Note: the PDK is modified. The flow below ran on IHP SG13G2 with a modified .lib file, in which the cells' delays, pin capacitances and power were randomly rescaled. The results are therefore not those of the original IHP SG13G2. The other PDK files (.lef, .gds, wire RC) are unchanged.

<file path="src/rtl/preemption_timer.sv">
// -----------------------------------------------------------------------------
// preemption_timer
//   Memory-mapped cycle timer that raises a single-cycle trap request
//   (timerInterrupt) each time COUNT matches COMPARE. Further requests are
//   masked until the handler returns (isReturn).
//
//   Register window (16 bytes at BASE_ADDRESS, word select address[3:2]):
//     0x0 CONTROL  bit0 enable, bit1 autoReload
//     0x4 COUNT    free-running counter
//     0x8 COMPARE  match value
//     0xC STATUS   bit0 pending (write-1-to-clear), bit1 inHandler (RO)
//
//   Ports:
//     clk               system clock, rising edge
//     reset             asynchronous active-high reset
//     address           byte address from the data bus
//     writeData         store data
//     memoryWriteEnable store strobe
//     isReturn          MRET decode, ends handler masking
//     readData          combinational load data (0 outside the window)
//     timerInterrupt    registered one-cycle trap request
// -----------------------------------------------------------------------------
module preemption_timer #(
   parameter logic [31:0] BASE_ADDRESS    = 32'hFFFF_0100,
   parameter logic [31:0] DEFAULT_COMPARE = 32'd1000
) (
   input  logic        clk,
   input  logic        reset,
   input  logic [31:0] address,
   input  logic [31:0] writeData,
   input  logic        memoryWriteEnable,
   input  logic        isReturn,
   output logic [31:0] readData,
   output logic        timerInterrupt
);

   typedef enum logic [1:0] {
      REG_CONTROL = 2'd0,
      REG_COUNT   = 2'd1,
      REG_COMPARE = 2'd2,
      REG_STATUS  = 2'd3
   } reg_sel_e;

   logic        enable_q,    enable_d;
   logic        autoReload_q, autoReload_d;
   logic [31:0] count_q,     count_d;
   logic [31:0] compare_q,   compare_d;
   logic        pending_q,   pending_d;
   logic        inHandler_q, inHandler_d;
   logic        irq_q,       irq_d;

   logic     hit;
   logic     wr;
   reg_sel_e sel;
   logic     match;
   logic     fire;
   logic     unused_addr_bits;

   assign hit   = (address[31:4] == BASE_ADDRESS[31:4]);
   assign sel   = reg_sel_e'(address[3:2]);
   assign wr    = hit && memoryWriteEnable;
   assign match = enable_q && (count_q == compare_q);
   // A return in the same cycle defers the fire by one cycle instead of
   // dropping it: inHandler clears first, the pulse follows next edge.
   assign fire  = pending_q && !inHandler_q && !isReturn;

   assign unused_addr_bits = ^address[1:0];

   always_comb begin
      enable_d     = enable_q;
      autoReload_d = autoReload_q;
      count_d      = count_q;
      compare_d    = compare_q;
      pending_d    = pending_q;
      inHandler_d  = inHandler_q;
      irq_d        = fire;

      if (enable_q) begin
         count_d = (match && autoReload_q) ? '0 : count_q + 32'd1;
      end

      if (fire) begin
         pending_d   = 1'b0;
         inHandler_d = 1'b1;
      end else if (isReturn && inHandler_q) begin
         inHandler_d = 1'b0;
      end

      if (wr) begin
         case (sel)
            REG_CONTROL: begin
               enable_d     = writeData[0];
               autoReload_d = writeData[1];
            end
            REG_COUNT:   count_d   = writeData;
            REG_COMPARE: compare_d = writeData;
            REG_STATUS:  if (writeData[0]) pending_d = 1'b0;
            default: ;
         endcase
      end

      // Applied last so a match beats both the W1C clear and the fire clear.
      if (match) begin
         pending_d = 1'b1;
      end
   end

   always_ff @(posedge clk or posedge reset) begin
      if (reset) begin
         enable_q     <= 1'b0;
         autoReload_q <= 1'b0;
         count_q      <= '0;
         compare_q    <= DEFAULT_COMPARE;
         pending_q    <= 1'b0;
         inHandler_q  <= 1'b0;
         irq_q        <= 1'b0;
      end else begin
         enable_q     <= enable_d;
         autoReload_q <= autoReload_d;
         count_q      <= count_d;
         compare_q    <= compare_d;
         pending_q    <= pending_d;
         inHandler_q  <= inHandler_d;
         irq_q        <= irq_d;
      end
   end

   always_comb begin
      readData = '0;
      if (hit) begin
         case (sel)
            REG_CONTROL: readData = {30'd0, autoReload_q, enable_q};
            REG_COUNT:   readData = count_q;
            REG_COMPARE: readData = compare_q;
            REG_STATUS:  readData = {30'd0, inHandler_q, pending_q};
            default:     readData = '0;
         endcase
      end
   end

   assign timerInterrupt = irq_q;

endmodule

</file>
<file path="config.mk">
export PLATFORM = ihp-sg13g2
export DESIGN_NAME = preemption_timer
export DESIGN_NICKNAME = d
export VERILOG_FILES = /design/src/rtl/preemption_timer.sv
export SDC_FILE = /design/constraint.sdc
export NUM_CORES = 1
export LEC_CHECK = 0
export ABC_AREA = 1
export BUFFER_PORTS_ARGS = -buffer_cell sg13g2_buf_2
export CAP_MARGIN = 20
export CORE_MARGIN = 18
export CORE_UTILIZATION = 60
export DETAILED_ROUTE_END_ITERATION = 7
export GPL_ROUTABILITY_DRIVEN = 1
export LIB_FILES = /design/modified/sg13g2_stdcell_typ_1p20V_25C.lib
export MAX_ROUTING_LAYER = Metal4
export PLACE_DENSITY = 0.95
export REMOVE_ABC_BUFFERS = 1
export SYNTH_ARGS = -nofsm -noshare
export SYNTH_HDL_FRONTEND = slang
export SYNTH_SLANG_ARGS = --single-unit
</file>
<file path="constraint.sdc">
create_clock -name clk -period 7 [get_ports clk]
set_input_delay 1.4 -clock clk [delete_from_list [all_inputs] [get_ports clk]]
set_output_delay 1.4 -clock clk [all_outputs]
set_load 0.1 [all_outputs]
</file>
<file path="ihp-sg13g2_excerpts/config.mk">
# Excerpt of ihp-sg13g2/config.mk
# A value set with ?= is a default, which the design's own settings replace.
export DONT_USE_CELLS += \
sg13g2_lgcp_1 \
sg13g2_sighold \
sg13g2_slgcp_1 \
sg13g2_dfrbp_2
export CORE_MARGIN ?= 17.5
export PLACE_DENSITY ?= 0.65
export MIN_ROUTING_LAYER    ?= Metal2
export MAX_ROUTING_LAYER    ?= Metal5
</file>
<file path="ihp-sg13g2_excerpts/tech.lef">
# Excerpt of ihp-sg13g2/lef/sg13g2_tech.lef
LAYER Metal1
  TYPE ROUTING ;
  DIRECTION HORIZONTAL ;
  PITCH 0.42 ;
  WIDTH 0.16 ;
END Metal1
LAYER Metal2
  TYPE ROUTING ;
  DIRECTION VERTICAL ;
  PITCH 0.48 ;
  WIDTH 0.20 ;
END Metal2
LAYER Metal3
  TYPE ROUTING ;
  DIRECTION HORIZONTAL ;
  PITCH 0.42 ;
  WIDTH 0.20 ;
END Metal3
LAYER Metal4
  TYPE ROUTING ;
  DIRECTION VERTICAL ;
  PITCH 0.48 ;
  WIDTH 0.20 ;
END Metal4
LAYER Metal5
  TYPE ROUTING ;
  DIRECTION HORIZONTAL ;
  PITCH 0.42 ;
  WIDTH 0.20 ;
END Metal5
# Excerpt of ihp-sg13g2/lef/sg13g2_stdcell.lef
SITE CoreSite
  CLASS CORE ;
  SIZE 0.48 BY 3.78 ;
END CoreSite
</file>
<file path="ihp-sg13g2_excerpts/setRC.tcl">
# Excerpt of ihp-sg13g2/setRC.tcl
# kohm/um and pF/um, for estimates until the routed wires are extracted.
set_layer_rc -layer Metal2 -resistance 2.53519E-03 -capacitance 1.69121E-04
set_layer_rc -layer Metal3 -resistance 1.54329E-03 -capacitance 1.82832E-04
set_layer_rc -layer Metal4 -resistance 6.31424E-04 -capacitance 1.66454E-04
set_layer_rc -layer Metal5 -resistance 6.84051E-04 -capacitance 8.57431E-05
set_wire_rc -signal -resistance 2.07259E-03 -capacitance 1.73072E-04
set_wire_rc -clock -resistance 2.48603E-03 -capacitance 1.44812E-04
</file>
<file path="ihp-sg13g2_excerpts/modified/cells.lib">
/* modified .lib (not the original values) */
/* Excerpt of the modified library that the flow read. It holds, for a selection of cell families,
   the type with the most total area after synthesis (run 1). Some cells of the worst setup path
   after synthesis (run 1) are included. Some of that path's arcs have their delay table, with only
   the index points near the path's slews and loads. The other tables are samples, cut to their
   first index points. Everything else is left out. */
/* /design/modified/sg13g2_stdcell_typ_1p20V_25C.lib (modified) */
library (sg13g2_stdcell_typ_1p20V_25C) {
  delay_model : table_lookup;
  capacitive_load_unit (1,pf);
  leakage_power_unit : "1pW";
  time_unit : "1ns";
  voltage_unit : "1V";
  nom_voltage : 1.2;
  power_lut_template (POWER_7x7ds1) {
    variable_1 : input_transition_time;
    variable_2 : total_output_net_capacitance;
  }
  lu_table_template (TIMING_DELAY_7x7ds1) {
    variable_1 : input_net_transition;
    variable_2 : total_output_net_capacitance;
  }
  power_lut_template (passive_POWER_7x1ds1) {
    variable_1 : input_transition_time;
  }
  cell (sg13g2_a22oi_1) {
    area : 10.8486;
    cell_leakage_power : 79.153;
    pin (Y) {
      direction : "output";
      function : "!((A1*A2)+(B1*B2))";
      timing () {
        related_pin : "A1";
        timing_sense : negative_unate;
        timing_type : combinational;
        cell_rise (TIMING_DELAY_7x7ds1) {
          index_1 ("0.0186, 0.0966");
          index_2 ("0.001, 0.0234, 0.039");
          values ( \
            "0.0789499, 0.270903, 0.402582", \
            "0.119761, 0.31953, 0.451753" \
          );
        }
      }
    }
    pin (A1) {
      direction : "input";
      capacitance : 0.00220356;
    }
    pin (A2) {
      direction : "input";
      capacitance : 0.00219794;
    }
    pin (B1) {
      direction : "input";
      capacitance : 0.00215689;
    }
    pin (B2) {
      direction : "input";
      capacitance : 0.00214093;
    }
  }
  cell (sg13g2_and2_1) {
    area : 9.072;
    cell_leakage_power : 59.1723;
    pin (X) {
      direction : "output";
      function : "(A*B)";
      timing () {
        related_pin : "A";
        timing_sense : positive_unate;
        timing_type : combinational;
        cell_rise (TIMING_DELAY_7x7ds1) {
          index_1 ("0.0186, 0.0966");
          index_2 ("0.001, 0.0234, 0.039");
          values ( \
            "0.0689494, 0.140485, 0.185936", \
            "0.102427, 0.174975, 0.220347" \
          );
        }
      }
    }
    pin (A) {
      direction : "input";
      capacitance : 0.00241543;
    }
    pin (B) {
      direction : "input";
      capacitance : 0.00240931;
    }
  }
  cell (sg13g2_buf_1) {
    area : 7.2576;
    cell_leakage_power : 62.8807;
    pin (X) {
      direction : "output";
      function : "A";
      timing () {
        related_pin : "A";
        timing_sense : positive_unate;
        timing_type : combinational;
        cell_fall (TIMING_DELAY_7x7ds1) {
          index_1 ("0.0186, 0.0966, 0.174");
          index_2 ("0.0234, 0.039");
          values ( \
            "0.131627, 0.174184", \
            "0.173406, 0.216044", \
            "0.199426, 0.242197" \
          );
        }
      }
    }
    pin (A) {
      direction : "input";
      capacitance : 0.00162964;
    }
  }
  cell (sg13g2_dfrbpq_1) {
    area : 48.9888;
    cell_leakage_power : 296.099;
    pin (Q) {
      direction : "output";
      function : "IQ";
      timing () {
        related_pin : "CLK";
        timing_sense : non_unate;
        timing_type : rising_edge;
        cell_rise (TIMING_DELAY_7x7ds1) {
          index_1 ("0.0186, 0.0966");
          index_2 ("0.001, 0.0234, 0.039");
          values ( \
            "0.159438, 0.225987, 0.270169", \
            "0.197761, 0.264896, 0.309197" \
          );
        }
      }
    }
    pin (CLK) {
      direction : "input";
      capacitance : 0.0026312;
      internal_power () {
        rise_power (passive_POWER_7x1ds1) {
          index_1 ("0.0186, 0.0966");
          values ( \
            "0.0111573, 0.0107671" \
          );
        }
      }
    }
    pin (D) {
      direction : "input";
      capacitance : 0.00134864;
    }
    pin (RESET_B) {
      direction : "input";
      capacitance : 0.00483233;
    }
    ff (IQ,IQN) {
      clear : "RESET_B'";
      clocked_on : "CLK";
      next_state : "D";
    }
  }
  cell (sg13g2_inv_1) {
    area : 5.4432;
    cell_leakage_power : 49.1425;
    pin (Y) {
      direction : "output";
      function : "!(A)";
      timing () {
        related_pin : "A";
        timing_sense : negative_unate;
        timing_type : combinational;
        cell_fall (TIMING_DELAY_7x7ds1) {
          index_1 ("0.0186, 0.0966");
          index_2 ("0.001, 0.0234, 0.039");
          values ( \
            "0.0280362, 0.101729, 0.150317", \
            "0.0559547, 0.166168, 0.21923" \
          );
        }
      }
    }
    pin (A) {
      direction : "input";
      capacitance : 0.0029248;
    }
  }
  cell (sg13g2_mux2_1) {
    area : 18.144;
    cell_leakage_power : 172.437;
    pin (X) {
      direction : "output";
      function : "(!S*A0)+(S*A1)";
      timing () {
        related_pin : "A0";
        timing_sense : positive_unate;
        timing_type : combinational;
        cell_rise (TIMING_DELAY_7x7ds1) {
          index_1 ("0.0186, 0.0966, 0.174");
          index_2 ("0.001, 0.0234");
          values ( \
            "0.0653205, 0.123709", \
            "0.0946831, 0.153347", \
            "0.114664, 0.174066" \
          );
        }
      }
    }
    pin (A0) {
      direction : "input";
      capacitance : 0.00208541;
    }
    pin (A1) {
      direction : "input";
      capacitance : 0.00216346;
    }
    pin (S) {
      direction : "input";
      capacitance : 0.00378773;
    }
  }
  cell (sg13g2_nand2_1) {
    area : 7.2576;
    cell_leakage_power : 31.6858;
    pin (Y) {
      direction : "output";
      function : "!(A*B)";
      internal_power () {
        related_pin : "B";
        rise_power (POWER_7x7ds1) {
          index_1 ("0.0186, 0.0966, 0.174");
          index_2 ("0.001, 0.0234");
          values ( \
            "0.00209078, 0.00224892", \
            "0.00192727, 0.00210301", \
            "0.00205197, 0.00203692" \
          );
        }
      }
    }
    pin (A) {
      direction : "input";
      capacitance : 0.00236646;
    }
    pin (B) {
      direction : "input";
      capacitance : 0.00244206;
    }
  }
  cell (sg13g2_nand2b_1) {
    area : 9.072;
    pin (Y) {
      direction : "output";
      function : "!(!A_N*B)";
      timing () {
        related_pin : "A_N";
        timing_sense : positive_unate;
        timing_type : combinational;
        cell_fall (TIMING_DELAY_7x7ds1) {
          index_1 ("0.0186, 0.0966, 0.174");
          index_2 ("0.001, 0.0234");
          values ( \
            "0.0852044, 0.215813", \
            "0.129007, 0.260422", \
            "0.156182, 0.288002" \
          );
        }
      }
    }
    pin (A_N) {
      direction : "input";
      capacitance : 0.00183859;
    }
    pin (B) {
      direction : "input";
      capacitance : 0.0024808;
    }
  }
  cell (sg13g2_nand4_1) {
    area : 10.8864;
    pin (Y) {
      direction : "output";
      function : "!(A*B*C*D)";
      timing () {
        related_pin : "C";
        timing_sense : negative_unate;
        timing_type : combinational;
        cell_fall (TIMING_DELAY_7x7ds1) {
          index_1 ("0.174, 0.3294");
          index_2 ("0.001, 0.0234, 0.039");
          values ( \
            "0.166958, 0.425911, 0.594032", \
            "0.202962, 0.489588, 0.663076" \
          );
        }
      }
    }
    pin (A) {
      direction : "input";
      capacitance : 0.00235424;
    }
    pin (B) {
      direction : "input";
      capacitance : 0.00246848;
    }
    pin (C) {
      direction : "input";
      capacitance : 0.00248384;
    }
    pin (D) {
      direction : "input";
      capacitance : 0.00245946;
    }
  }
  cell (sg13g2_nor2_1) {
    area : 7.2576;
    cell_leakage_power : 41.4618;
    pin (Y) {
      direction : "output";
      function : "!(A+B)";
      timing () {
        related_pin : "B";
        timing_sense : negative_unate;
        timing_type : combinational;
        cell_rise (TIMING_DELAY_7x7ds1) {
          index_1 ("0.0186, 0.0966, 0.174");
          index_2 ("0.001, 0.0234, 0.039, 0.0648, 0.108");
          values ( \
            "0.0439502, 0.208176, 0.319891, 0.503667, 0.811503", \
            "0.0723147, 0.251953, 0.363792, 0.548276, 0.85663", \
            "0.087636, 0.293197, 0.406632, 0.591027, 0.899303" \
          );
        }
      }
    }
    pin (A) {
      direction : "input";
      capacitance : 0.00322312;
    }
    pin (B) {
      direction : "input";
      capacitance : 0.0030942;
    }
  }
  cell (sg13g2_nor4_1) {
    area : 10.8864;
    pin (Y) {
      direction : "output";
      function : "!(A+B+C+D)";
      timing () {
        related_pin : "A";
        timing_sense : negative_unate;
        timing_type : combinational;
        cell_rise (TIMING_DELAY_7x7ds1) {
          index_1 ("0.0186, 0.0966");
          index_2 ("0.001, 0.0234, 0.039");
          values ( \
            "0.143679, 0.474426, 0.701803", \
            "0.17504, 0.506755, 0.734706" \
          );
        }
      }
    }
    pin (A) {
      direction : "input";
      capacitance : 0.00316595;
    }
    pin (B) {
      direction : "input";
      capacitance : 0.00318318;
    }
    pin (C) {
      direction : "input";
      capacitance : 0.00315067;
    }
    pin (D) {
      direction : "input";
      capacitance : 0.00300255;
    }
  }
  cell (sg13g2_o21ai_1) {
    area : 9.072;
    cell_leakage_power : 48.1232;
    pin (Y) {
      direction : "output";
      function : "!((A1+A2)*B1)";
      timing () {
        related_pin : "A1";
        timing_sense : negative_unate;
        timing_type : combinational;
        cell_rise (TIMING_DELAY_7x7ds1) {
          index_1 ("0.0186, 0.0966, 0.174");
          index_2 ("0.001, 0.0234");
          values ( \
            "0.0661731, 0.221391", \
            "0.0943948, 0.253472", \
            "0.112745, 0.280927" \
          );
        }
      }
      internal_power () {
        related_pin : "B1";
        rise_power (POWER_7x7ds1) {
          index_1 ("0.0186, 0.0966, 0.174");
          index_2 ("0.001, 0.0234");
          values ( \
            "0.00212315, 0.002767", \
            "0.00193088, 0.00247109", \
            "0.00211677, 0.00228974" \
          );
        }
      }
    }
    pin (A1) {
      direction : "input";
      capacitance : 0.00340527;
    }
    pin (A2) {
      direction : "input";
      capacitance : 0.00337401;
    }
    pin (B1) {
      direction : "input";
      capacitance : 0.00324173;
    }
  }
  cell (sg13g2_or2_1) {
    area : 9.072;
    cell_leakage_power : 63.1923;
    pin (X) {
      direction : "output";
      function : "(A+B)";
      timing () {
        related_pin : "A";
        timing_sense : positive_unate;
        timing_type : combinational;
        cell_rise (TIMING_DELAY_7x7ds1) {
          index_1 ("0.0186, 0.0966, 0.174");
          index_2 ("0.001, 0.0234");
          values ( \
            "0.0603124, 0.130905", \
            "0.100078, 0.17123", \
            "0.125722, 0.197804" \
          );
        }
      }
    }
    pin (A) {
      direction : "input";
      capacitance : 0.00264156;
    }
    pin (B) {
      direction : "input";
      capacitance : 0.00245792;
    }
  }
  cell (sg13g2_xnor2_1) {
    area : 14.5152;
    cell_leakage_power : 81.8021;
    pin (Y) {
      direction : "output";
      function : "!(A^B)";
      timing () {
        related_pin : "A";
        timing_sense : non_unate;
        timing_type : combinational;
        cell_rise (TIMING_DELAY_7x7ds1) {
          index_1 ("0.0186, 0.0966");
          index_2 ("0.001, 0.0234");
          values ( \
            "0.0489565, 0.167773", \
            "0.073744, 0.196725" \
          );
        }
      }
    }
    pin (A) {
      direction : "input";
      capacitance : 0.00449743;
    }
    pin (B) {
      direction : "input";
      capacitance : 0.00407065;
    }
  }
}
</file>
The following results are with the modified .lib, not the original.
# ---- Use of the excerpt's cells after synthesis (run 1)
# cell n area_um2
set synth_cell_usage {}
lappend synth_cell_usage {dfrbpq_1 69 3380.2}
lappend synth_cell_usage {nand2_1 88 638.7}
lappend synth_cell_usage {o21ai_1 62 562.5}
lappend synth_cell_usage {inv_1 89 484.4}
lappend synth_cell_usage {nor2_1 60 435.5}
lappend synth_cell_usage {a22oi_1 35 379.7}
lappend synth_cell_usage {nand4_1 20 217.7}
lappend synth_cell_usage {nor4_1 20 217.7}
lappend synth_cell_usage {xnor2_1 14 203.2}
lappend synth_cell_usage {buf_1 26 188.7}
lappend synth_cell_usage {nand2b_1 16 145.2}
lappend synth_cell_usage {mux2_1 7 127.0}
lappend synth_cell_usage {and2_1 4 36.3}
lappend synth_cell_usage {or2_1 1 9.1}
lappend synth_cell_usage {{other types (17)} 130 1469.7}
lappend synth_cell_usage {total 641 8495.5}

# ---- Worst setup path after synthesis (run 1), arc by arc
# No wires, ideal clock.
dict set report synth_path_start {
  path_kind {input to output}
  input_arrival_ns 1.4000
}
# cell pins edge_in_out input_slew_ns fanout load_cap_pF cell_delay_ns
set synth_arcs {}
lappend synth_arcs {nor4_1 {A -> Y} {fall -> rise} 0.0000 3 0.0075 0.2324}
lappend synth_arcs {nand4_1 {C -> Y} {rise -> fall} 0.2313 2 0.0047 0.2249}
lappend synth_arcs {nand2b_1 {A_N -> Y} {fall -> fall} 0.1572 1 0.0030 0.1621}
lappend synth_arcs {nor2_1 {B -> Y} {fall -> rise} 0.0623 2 0.0054 0.0936}
lappend synth_arcs {inv_1 {A -> Y} {rise -> fall} 0.0870 6 0.0118 0.1035}
lappend synth_arcs {buf_1 {A -> X} {fall -> fall} 0.0763 10 0.0302 0.1810}
lappend synth_arcs {nor2_1 {B -> Y} {fall -> rise} 0.1224 1 0.1000 0.8137}
dict set report synth_capture {
  t_arrival_ns 3.2113
  required_time_ns 5.6000
  setup_slack_ns 2.3887
}

The following results are with the modified .lib, not the original.
==> results of run 1 <==
[registers in the layout, indices dropped and copies added (netlist names)]
name / cells
inHandler_q: 1
timerInterrupt: 1
compare_q: 32
pending_q: 1
autoReload_q: 1
enable_q: 1
count_q: 32
[worst min-delay path by stage]
stage	to	cells past startpoint
after floorplan	timerInterrupt	1
after global placement	timerInterrupt	1
after detailed placement	compare_q[29]	1
after CTS	compare_q[29]	1
after global routing	compare_q[29]	1
final	compare_q[29]	1
[power by group through the flow]
stage	registers, mW	clock network (mW)	logic, mW
detailed placement	0.546	0	0.0355
CTS	0.539	0.318	0.0360
global route	0.539	0.336	0.0399
finish	0.539	0.317	0.0365
floorplan	0.549	0	0.0133
global placement	0.546	0	0.0335
[kinds of logic (layout without fill, tap and decap cells)]
family / count (synthesis) / in the layout / share of synthesized area (%)
flip-flops: 69 / 69 / 39.8
AND/OR/NAND/NOR: 302 / 302 / 30.6
XOR/XNOR: 22 / 22 / 3.76
AO/OA/AOI/OAI: 107 / 107 / 12.4
multiplexers: 7 / 7 / 1.50
buffers and inverters: 134 / 255 / 12.0
[layer usage]
layer | track usage [%] | wire length [µm] | up-vias | part of all wire, %
Metal1 | - | - | 2422 | -
Metal2 | 31.7 | 10300 | 2304 | 50
Metal3 | 15.7 | 7920 | 397 | 39
Metal4 | 0.786 | 2270 | 0 | 11
Metal5 | - | 0 | - | 0
[area by class of cell]
class	count	area (µm²)	share of cell area, %
repair buffers	136	1160	12.0
inverters	91	499	5.15
clock buffers	28	552	5.69
multi-input cells	438	4100	42.3
flip-flops and latches	69	3380	34.9
[layout by cell type, fill, tap and decap left out, drive strengths merged]
master,synthesis,layout
xor2,8,8
a21o,4,4
and2,4,4
nand3b,5,5
nor4,20,20
xnor2,14,14
nand4,20,20
a21oi,5,5
buf,43,164
mux2,7,7
a221oi,1,1
o21ai,62,62
inv,91,91
a22oi,35,35
nand2,92,92
nor2,64,64
and4,1,1
or2,1,1
nor3,27,27
nand2b,16,16
dfrbpq,69,69
nand3,42,42
nor2b,10,10
[per-stage QoR]
| step | hold WS, ps | power (mW) | utilization, % | worst slack [ps] | instances |
|---|---|---|---|---|---|
| final | 325 | 0.892 | 69.8 | 2070 | 762 |
| after global routing | 337 | 0.915 | 69.8 | 1850 | 762 |
| after CTS | 326 | 0.893 | 69.8 | 2070 | 762 |
| after detailed placement | 314 | 0.582 | 65.8 | 2140 | 734 |
| after global placement | 291 | 0.580 | 65.8 | 2210 | 734 |
| after floorplan | 278 | 0.562 | - | 1910 | 598 |
==> flow_summary_export.csv, run 1 <==
group,metric,value,unit
setup_path,endpoint_kind,"output pin",
detailed_routing,drc,0,
setup_path,worstSetupPathType,"in -> out",
setup_path,cpLargestDelayFamily,"simple AND/OR/NAND/NOR gates",
synthesis,seq_area_frac_synth,39.8,%
power,power_switching_share,14.3,%
finish,fin_nets,821,
power,p_int,765,µW
timing,min_period,4930,ps
power,p_comb_share,4.1,%
global_routing,track_usage,16.1,%
timing,fin_tns_setup,0,ps
worst_hold_path,min-delay-start,"compare_q[29]",
placed_design,numPortBuffers,98,
placed_design,dpl-instance-area,9140,µm²
floorplan,start_util,61.2,%
setup_path,crit_path_top_delay_cell,"nor4_1",
finish,area_delta_synth_final,14.1,%
setup_path,path_buf_inv,5,
timing,rsz0062_at_grt,"no",
timing,max_freq,0.203,GHz
synthesis,ys_top_cells_by_area,"dfrbpq_1 (40%), nand2_1 (7.5%), o21ai_1 (6.6%), inv_1 (5.7%), nor2_1 (5.1%)",
floorplan,tap_cells,0,
synthesis,synth_flop_cell,"dfrbpq_1",
timing,drv_fanout,1,
detailed_routing,dr.first_iter.drc_count,604,
power,power_frac_clock,35.5,%
clocking,ctsResizeCount,0,
global_routing,grt_max_degree,17,
clocking,numCtsBuffers,17,
detailed_routing,firstDrtPassIters,5,
power,power-per-cell-area,92.1,nW/µm²
timing,relSlewSlack,66.2,%
synthesis,synth.avg_cell_area,13.3,µm²
clocking,clkTransAtPathRegs,40,ps
setup_path,critPathMaxStageDelay,350,ps
detailed_routing,via_count,5123,
synthesis,syn_area,8500,µm²
setup_path,worstPathMaxFanout,8,
floorplan,dieArea,24000,µm²
clocking,cts_tree,"done",
timing,tightest_slew,849,ps
run,maxCapViolations,0,
synthesis,synth.most_common_cell,"inv_1",
power,power.leakage,140,nW
clocking,cts_hold_buf,0,
setup_path,cp_data_arrival_time,3530,ps
setup_path,crit_path_start,"address[10]",
power,p_switching,127,µW
timing,slew_violations,0,
synthesis,synth_top_cell_area_share,39.8,%
clocking,clk_latency,380,ps
setup_path,r2r_setup_slack,3960,ps
finish,antennaDiodeCount,0,
detailed_routing,drt.antenna.violating_nets,0,
setup_path,timing.rr.end,"count_q[29]",
worst_hold_path,hold_path.class,"reg -> reg",
timing,finClkSkew,4.25,ps
synthesis,syn_inst,641,
floorplan,design.core.area,13900,µm²
setup_path,regToRegStartpoint,"count_q[0]",
synthesis,ys_types,31,
timing,period_share,70.4,%
setup_path,start_kind,"input port",
setup_path,crit_end,"readData[12]",
global_routing,grt_pass1_wl,31700,µm
detailed_routing,vias_per_cell,6.72,
synthesis,ys.warnings.count,1,
global_routing,grt_overflow_total,0,
synthesis,synth-seq-cells,69,
floorplan,ios,101,
clocking,postCtsSetupRepairBufs,0,
outcome,failed_checks,"fanout limit",
setup_path,path_cells,"buf_2, nor4_1, nand4_1, nand2b_1, nor2_1, inv_1, buf_1, buf_1, nor2_1, buf_2",
setup_path,cp.required,5600,ps
clocking,cts_sinks,69,
detailed_routing,wirelength,20500,µm
placed_design,globalplace.congestion,0.596,
synthesis,synth_top_area_cell,"dfrbpq_1",
global_routing,antenna_found_initial,0,
placed_design,place_hpwl,16000,µm
timing,hold_viol,0,
finish,fillers,673,
setup_path,path_depth,10,
timing,setup_viol,0,
clocking,clock_path_buffers,2,
setup_path,rr_worst_depth,14,
floorplan,die_h,155,µm
detailed_routing,wl_per_cell,26.9,µm
global_routing,grt_pass1_vias,4801,
clocking,root_buffer,"buf_4",
outcome,run_status,"finished, violations left",
power,peakVddDrop,1.29,mV
clocking,htreeDepth,4,
power,power.share.sequential,60.4,%
floorplan,die_w,155,µm
floorplan,core.rowCount,31,
synthesis,synthTopCellsByCount,"inv_1 (89), nand2_1 (88), dfrbpq_1 (69)",
finish,design_area,9690,µm²
finish,layout-drive-gt1-share,18.2,%
Power figures use the tool's default switching activity.
==> run 2, diff against run 1 <==
Settings changed: CORE_UTILIZATION 60 to 51, PLACE_DENSITY 0.95 to 0.89.
Clock period 7 ns to 4.4 ns, I/O delays scaled along.
The following results are with the modified .lib, not the original.
==> flow_summary_export.csv, run 2 (synthesis results as in run 1) <==
group,metric,value,unit
setup_path,timing.rr.end,"count_q[29]",
power,power-per-cell-area,146,nW/µm²
finish,fin_nets,822,
global_routing,grt_max_degree,17,
timing,hold_viol,0,
global_routing,grt_pass1_wl,31000,µm
timing,setup_viol,0,
power,peakVddDrop,2.70,mV
clocking,cts_tree,"done",
timing,relSlewSlack,69.9,%
clocking,htreeDepth,4,
floorplan,dieArea,27200,µm²
setup_path,worstSetupPathType,"in -> out",
outcome,failed_checks,"fanout limit",
clocking,clock_path_buffers,2,
detailed_routing,vias_per_cell,6.41,
finish,reg_top3,"compare_q x32, count_q x32",
detailed_routing,dr.first_iter.drc_count,435,
global_routing,grt_overflow_total,0,
worst_hold_path,hold_path.class,"reg -> reg",
global_routing,track_usage,13.7,%
floorplan,die_w,165,µm
clocking,cts_sinks,69,
floorplan,tap_cells,0,
floorplan,start_util,53.0,%
floorplan,core.rowCount,33,
floorplan,die_h,165,µm
timing,slew_violations,0,
setup_path,cp.required,3520,ps
outcome,run_status,"finished, violations left",
floorplan,ios,101,
timing,drv_fanout,1,
detailed_routing,via_count,4891,
global_routing,antenna_found_initial,0,
setup_path,endpoint_kind,"output pin",
clocking,clk_latency,370,ps
detailed_routing,wirelength,19700,µm
setup_path,crit_end,"readData[26]",
timing,fin_tns_setup,0,ps
detailed_routing,drc,0,
timing,max_freq,0.264,GHz
placed_design,place_hpwl,15900,µm
setup_path,regToRegStartpoint,"count_q[1]",
clocking,numCtsBuffers,17,
detailed_routing,wl_per_cell,25.8,µm
clocking,postCtsSetupRepairBufs,0,
setup_path,start_kind,"input port",
setup_path,crit_path_start,"address[11]",
finish,area_delta_synth_final,14.2,%
clocking,cts_hold_buf,0,
clocking,ctsResizeCount,0,
global_routing,grt_pass1_vias,4875,
power,power.leakage,188,nW
detailed_routing,drt.antenna.violating_nets,0,
setup_path,r2r_setup_slack,1560,ps
setup_path,cp_data_arrival_time,2910,ps
timing,holdWs,311,ps
clocking,root_buffer,"buf_4",
timing,period_share,86.1,%
setup_path,worstPathMaxFanout,7,
placed_design,globalplace.congestion,0.607,
clocking,clkTransAtPathRegs,40,ps
setup_path,rr_worst_depth,14,
timing,rsz0062_at_grt,"no",
detailed_routing,firstDrtPassIters,5,
placed_design,numPortBuffers,98,
run,maxCapViolations,0,
finish,layout-drive-gt1-share,18.2,%
timing,tightest_slew,756,ps
timing,finClkSkew,2.69,ps
finish,antennaDiodeCount,0,
timing,min_period,3790,ps
finish,final_common_cell,"buf_2",
floorplan,design.core.area,16000,µm²
finish,layout_common_cells,"buf_2 (98), inv_1 (89), nand2_1 (88)",
run 2: cell count changes in the layout (fill, tap and decap cells not counted), sizes merged:
cell	delta
buf	+1
run 2: layout make-up:
cell class / count / area, µm²
clock buffers: 28 / 552
fillers: 868 / 6350
inverters: 91 / 499
multi-input cells: 438 / 4100
flip-flops and latches: 69 / 3380
repair buffers: 137 / 1170
run 2: report_power, final:
group,internal [mW],total [mW],switching [mW]
logic,0.0222,0.0572,0.0349
clock network,0.337,0.503,0.165
registers,0.857,0.858,0.00128
total,1.22,1.42,0.202
run 2: worst min-delay path by stage:
stage | startpoint | endpoint | slack (ps) | cells past startpoint
after floorplan | inHandler_q | timerInterrupt | 280 | 1
after CTS | inHandler_q | timerInterrupt | 310 | 1
after global placement | inHandler_q | timerInterrupt | 290 | 1
after global routing | inHandler_q | timerInterrupt | 320 | 1
final | inHandler_q | timerInterrupt | 310 | 1
after detailed placement | inHandler_q | timerInterrupt | 290 | 1
run 2: critical path: stages:
cell,delay (ps)
buf_2,80
nor4_1,340
nand4_1,300
nand2b_1,180
nor2_1,110
inv_1,200
buf_1,230
buf_1,180
nor2_1,100
buf_2,290
run 2: per-layer routing:
| layer | vias up | routed length (µm) | track usage (%) |
|---|---|---|---|
| Metal1 | 2423 | - | - |
| Metal2 | 2213 | 9910 | 25.4 |
| Metal3 | 255 | 8120 | 14.5 |
| Metal4 | 0 | 1680 | 1.06 |
| Metal5 | - | 0 | - |
run 2: stage by stage:
stage | power, mW | cell area [µm²] | util, % | cells | setup slack (ps)
CTS | 1.42 | 9700 | 60.4 | 763 | 608
global placement | 0.923 | 9150 | 57.0 | 735 | 637
floorplan | 0.894 | 7980 | - | 598 | 354
finish | 1.42 | 9700 | 60.4 | 763 | 613
global route | 1.46 | 9700 | 60.4 | 763 | 398
detailed placement | 0.925 | 9150 | 57.0 | 735 | 531
==> run 3, diff against run 2 <==
Settings changed: CORE_UTILIZATION 51 to 34, PLACE_DENSITY 0.89 to default, PLACE_DENSITY_LB_ADDON from default to 0.2.
The following results are with the modified .lib, not the original.
==> flow_summary_export.csv, run 3 (synthesis results as in run 1) <==
group,metric,value,unit
outcome,run_status,"finished, violations left",
outcome,failed_checks,"fanout limit",
floorplan,tap_cells,0,
floorplan,die_h,194,µm
power,power.leakage,375,nW
clocking,cts_tree,"done",
detailed_routing,wirelength,21100,µm
finish,layout_common_cells,"buf_2 (99), inv_1 (89), nand2_1 (88)",
detailed_routing,vias_per_cell,6.02,
worst_hold_path,hold_path.class,"reg -> reg",
floorplan,ios,101,
clocking,cts_sinks,69,
clocking,root_buffer,"buf_8",
setup_path,cp.required,3520,ps
clocking,cts_hold_buf,0,
finish,reg_top3,"compare_q x32, count_q x32",
clocking,numCtsBuffers,17,
timing,relSlewSlack,80.4,%
global_routing,antenna_found_initial,0,
timing,drv_fanout,1,
timing,rsz0062_at_grt,"no",
timing,max_freq,0.260,GHz
timing,finClkSkew,9.24,ps
global_routing,grt_pass1_wl,32600,µm
finish,fin_nets,824,
timing,setup_viol,0,
run,maxCapViolations,0,
timing,fin_tns_setup,0,ps
setup_path,path_buf_inv,5,
floorplan,die_w,194,µm
finish,final_common_cell,"buf_2",
detailed_routing,dr.first_iter.drc_count,229,
worst_hold_path,min-delay-start,"inHandler_q",
setup_path,regToRegStartpoint,"count_q[0]",
power,power-per-cell-area,169,nW/µm²
setup_path,worstPathMaxFanout,8,
clocking,htreeDepth,4,
finish,antennaDiodeCount,0,
finish,fin_util,41.3,%
floorplan,dieArea,37700,µm²
finish,area_delta_synth_final,18.6,%
clocking,clk_latency,330,ps
power,peakVddDrop,1.86,mV
floorplan,design.core.area,24400,µm²
finish,layout-drive-gt1-share,18.3,%
worst_hold_path,holdPathEnd,"timerInterrupt",
detailed_routing,via_count,4603,
timing,hold_viol,0,
clocking,ctsResizeCount,0,
placed_design,post-place-ws,513,ps
setup_path,start_kind,"input port",
timing,tightest_slew,492,ps
timing,period_share,87.4,%
setup_path,rr_worst_depth,14,
setup_path,timing.rr.end,"count_q[29]",
floorplan,start_util,34.8,%
timing,slew_violations,0,
setup_path,path_cells,"buf_2, nor4_1, nand4_1, nand2b_1, nor2_1, inv_1, buf_2, buf_1, nor2_1, buf_2",
setup_path,worstSetupPathType,"in -> out",
setup_path,cp_data_arrival_time,2970,ps
detailed_routing,firstDrtPassIters,4,
clocking,clock_path_buffers,2,
global_routing,grt_pass1_vias,4969,
clocking,clkTransAtPathRegs,30,ps
timing,min_period,3850,ps
placed_design,numPortBuffers,98,
placed_design,place_hpwl,17400,µm
setup_path,r2r_setup_slack,1460,ps
global_routing,grt_overflow_total,0,
setup_path,critPathMaxStageDelay,350,ps
global_routing,track_usage,10.6,%
detailed_routing,drt.antenna.violating_nets,0,
detailed_routing,drc,0,
setup_path,crit_path_top_delay_cell,"nor4_1",
detailed_routing,wl_per_cell,27.6,µm
timing,setup_slack,553,ps
worst_hold_path,hold_depth,1,
placed_design,globalplace.congestion,0.736,
clocking,postCtsSetupRepairBufs,0,
floorplan,core.rowCount,41,
setup_path,cp_common_cell,"buf_2",
setup_path,endpoint_kind,"output pin",
setup_path,cpLargestDelayFamily,"simple AND/OR/NAND/NOR gates",
global_routing,grt_max_degree,17,
run 3: cell types whose count changed in the layout (fill, tap and decap cells not counted), sizes merged:
cell and change:
buf +2
run 3: where the power goes:
group          internal, mW  switching (mW)
registers             0.858         0.00122
logic                0.0223          0.0351
clock network         0.588           0.200
run 3: layout make-up:
type                    instances  area (µm²)
clock buffers                  28         909
repair buffers                139        1190
flip-flops and latches         69        3380
inverters                      91         499
multi-input cells             438        4100
fillers                      1592       14300
run 3: layer usage:
metal	track usage, %	routed length, µm	vias to the layer above
Metal5	-	0	-
Metal4	0	283	0
Metal3	12.6	9520	72
Metal2	18.6	11300	2098
Metal1	-	-	2433
run 3: per-stage QoR:
stage	area, µm²	total power, mW	hold WS (ps)	std cells
5_1_grt	10100	1.75	320	765
3_3_place_gp	9160	0.926	300	737
2_1_floorplan	7980	0.894	278	598
6_report	10100	1.71	310	765
3_5_place_dp	9160	0.927	295	737
4_1_cts	10100	1.72	306	765
run 3: how the worst max path moves through the flow:
stage	cells past startpoint	from	slack, ps	end
2_1_floorplan	6	address[7]	350	readData[0]
3_3_place_gp	10	address[10]	560	readData[29]
3_5_place_dp	10	address[10]	510	readData[14]
4_1_cts	10	address[10]	520	readData[29]
5_1_grt	10	address[10]	230	readData[27]
6_report	10	address[10]	550	readData[15]
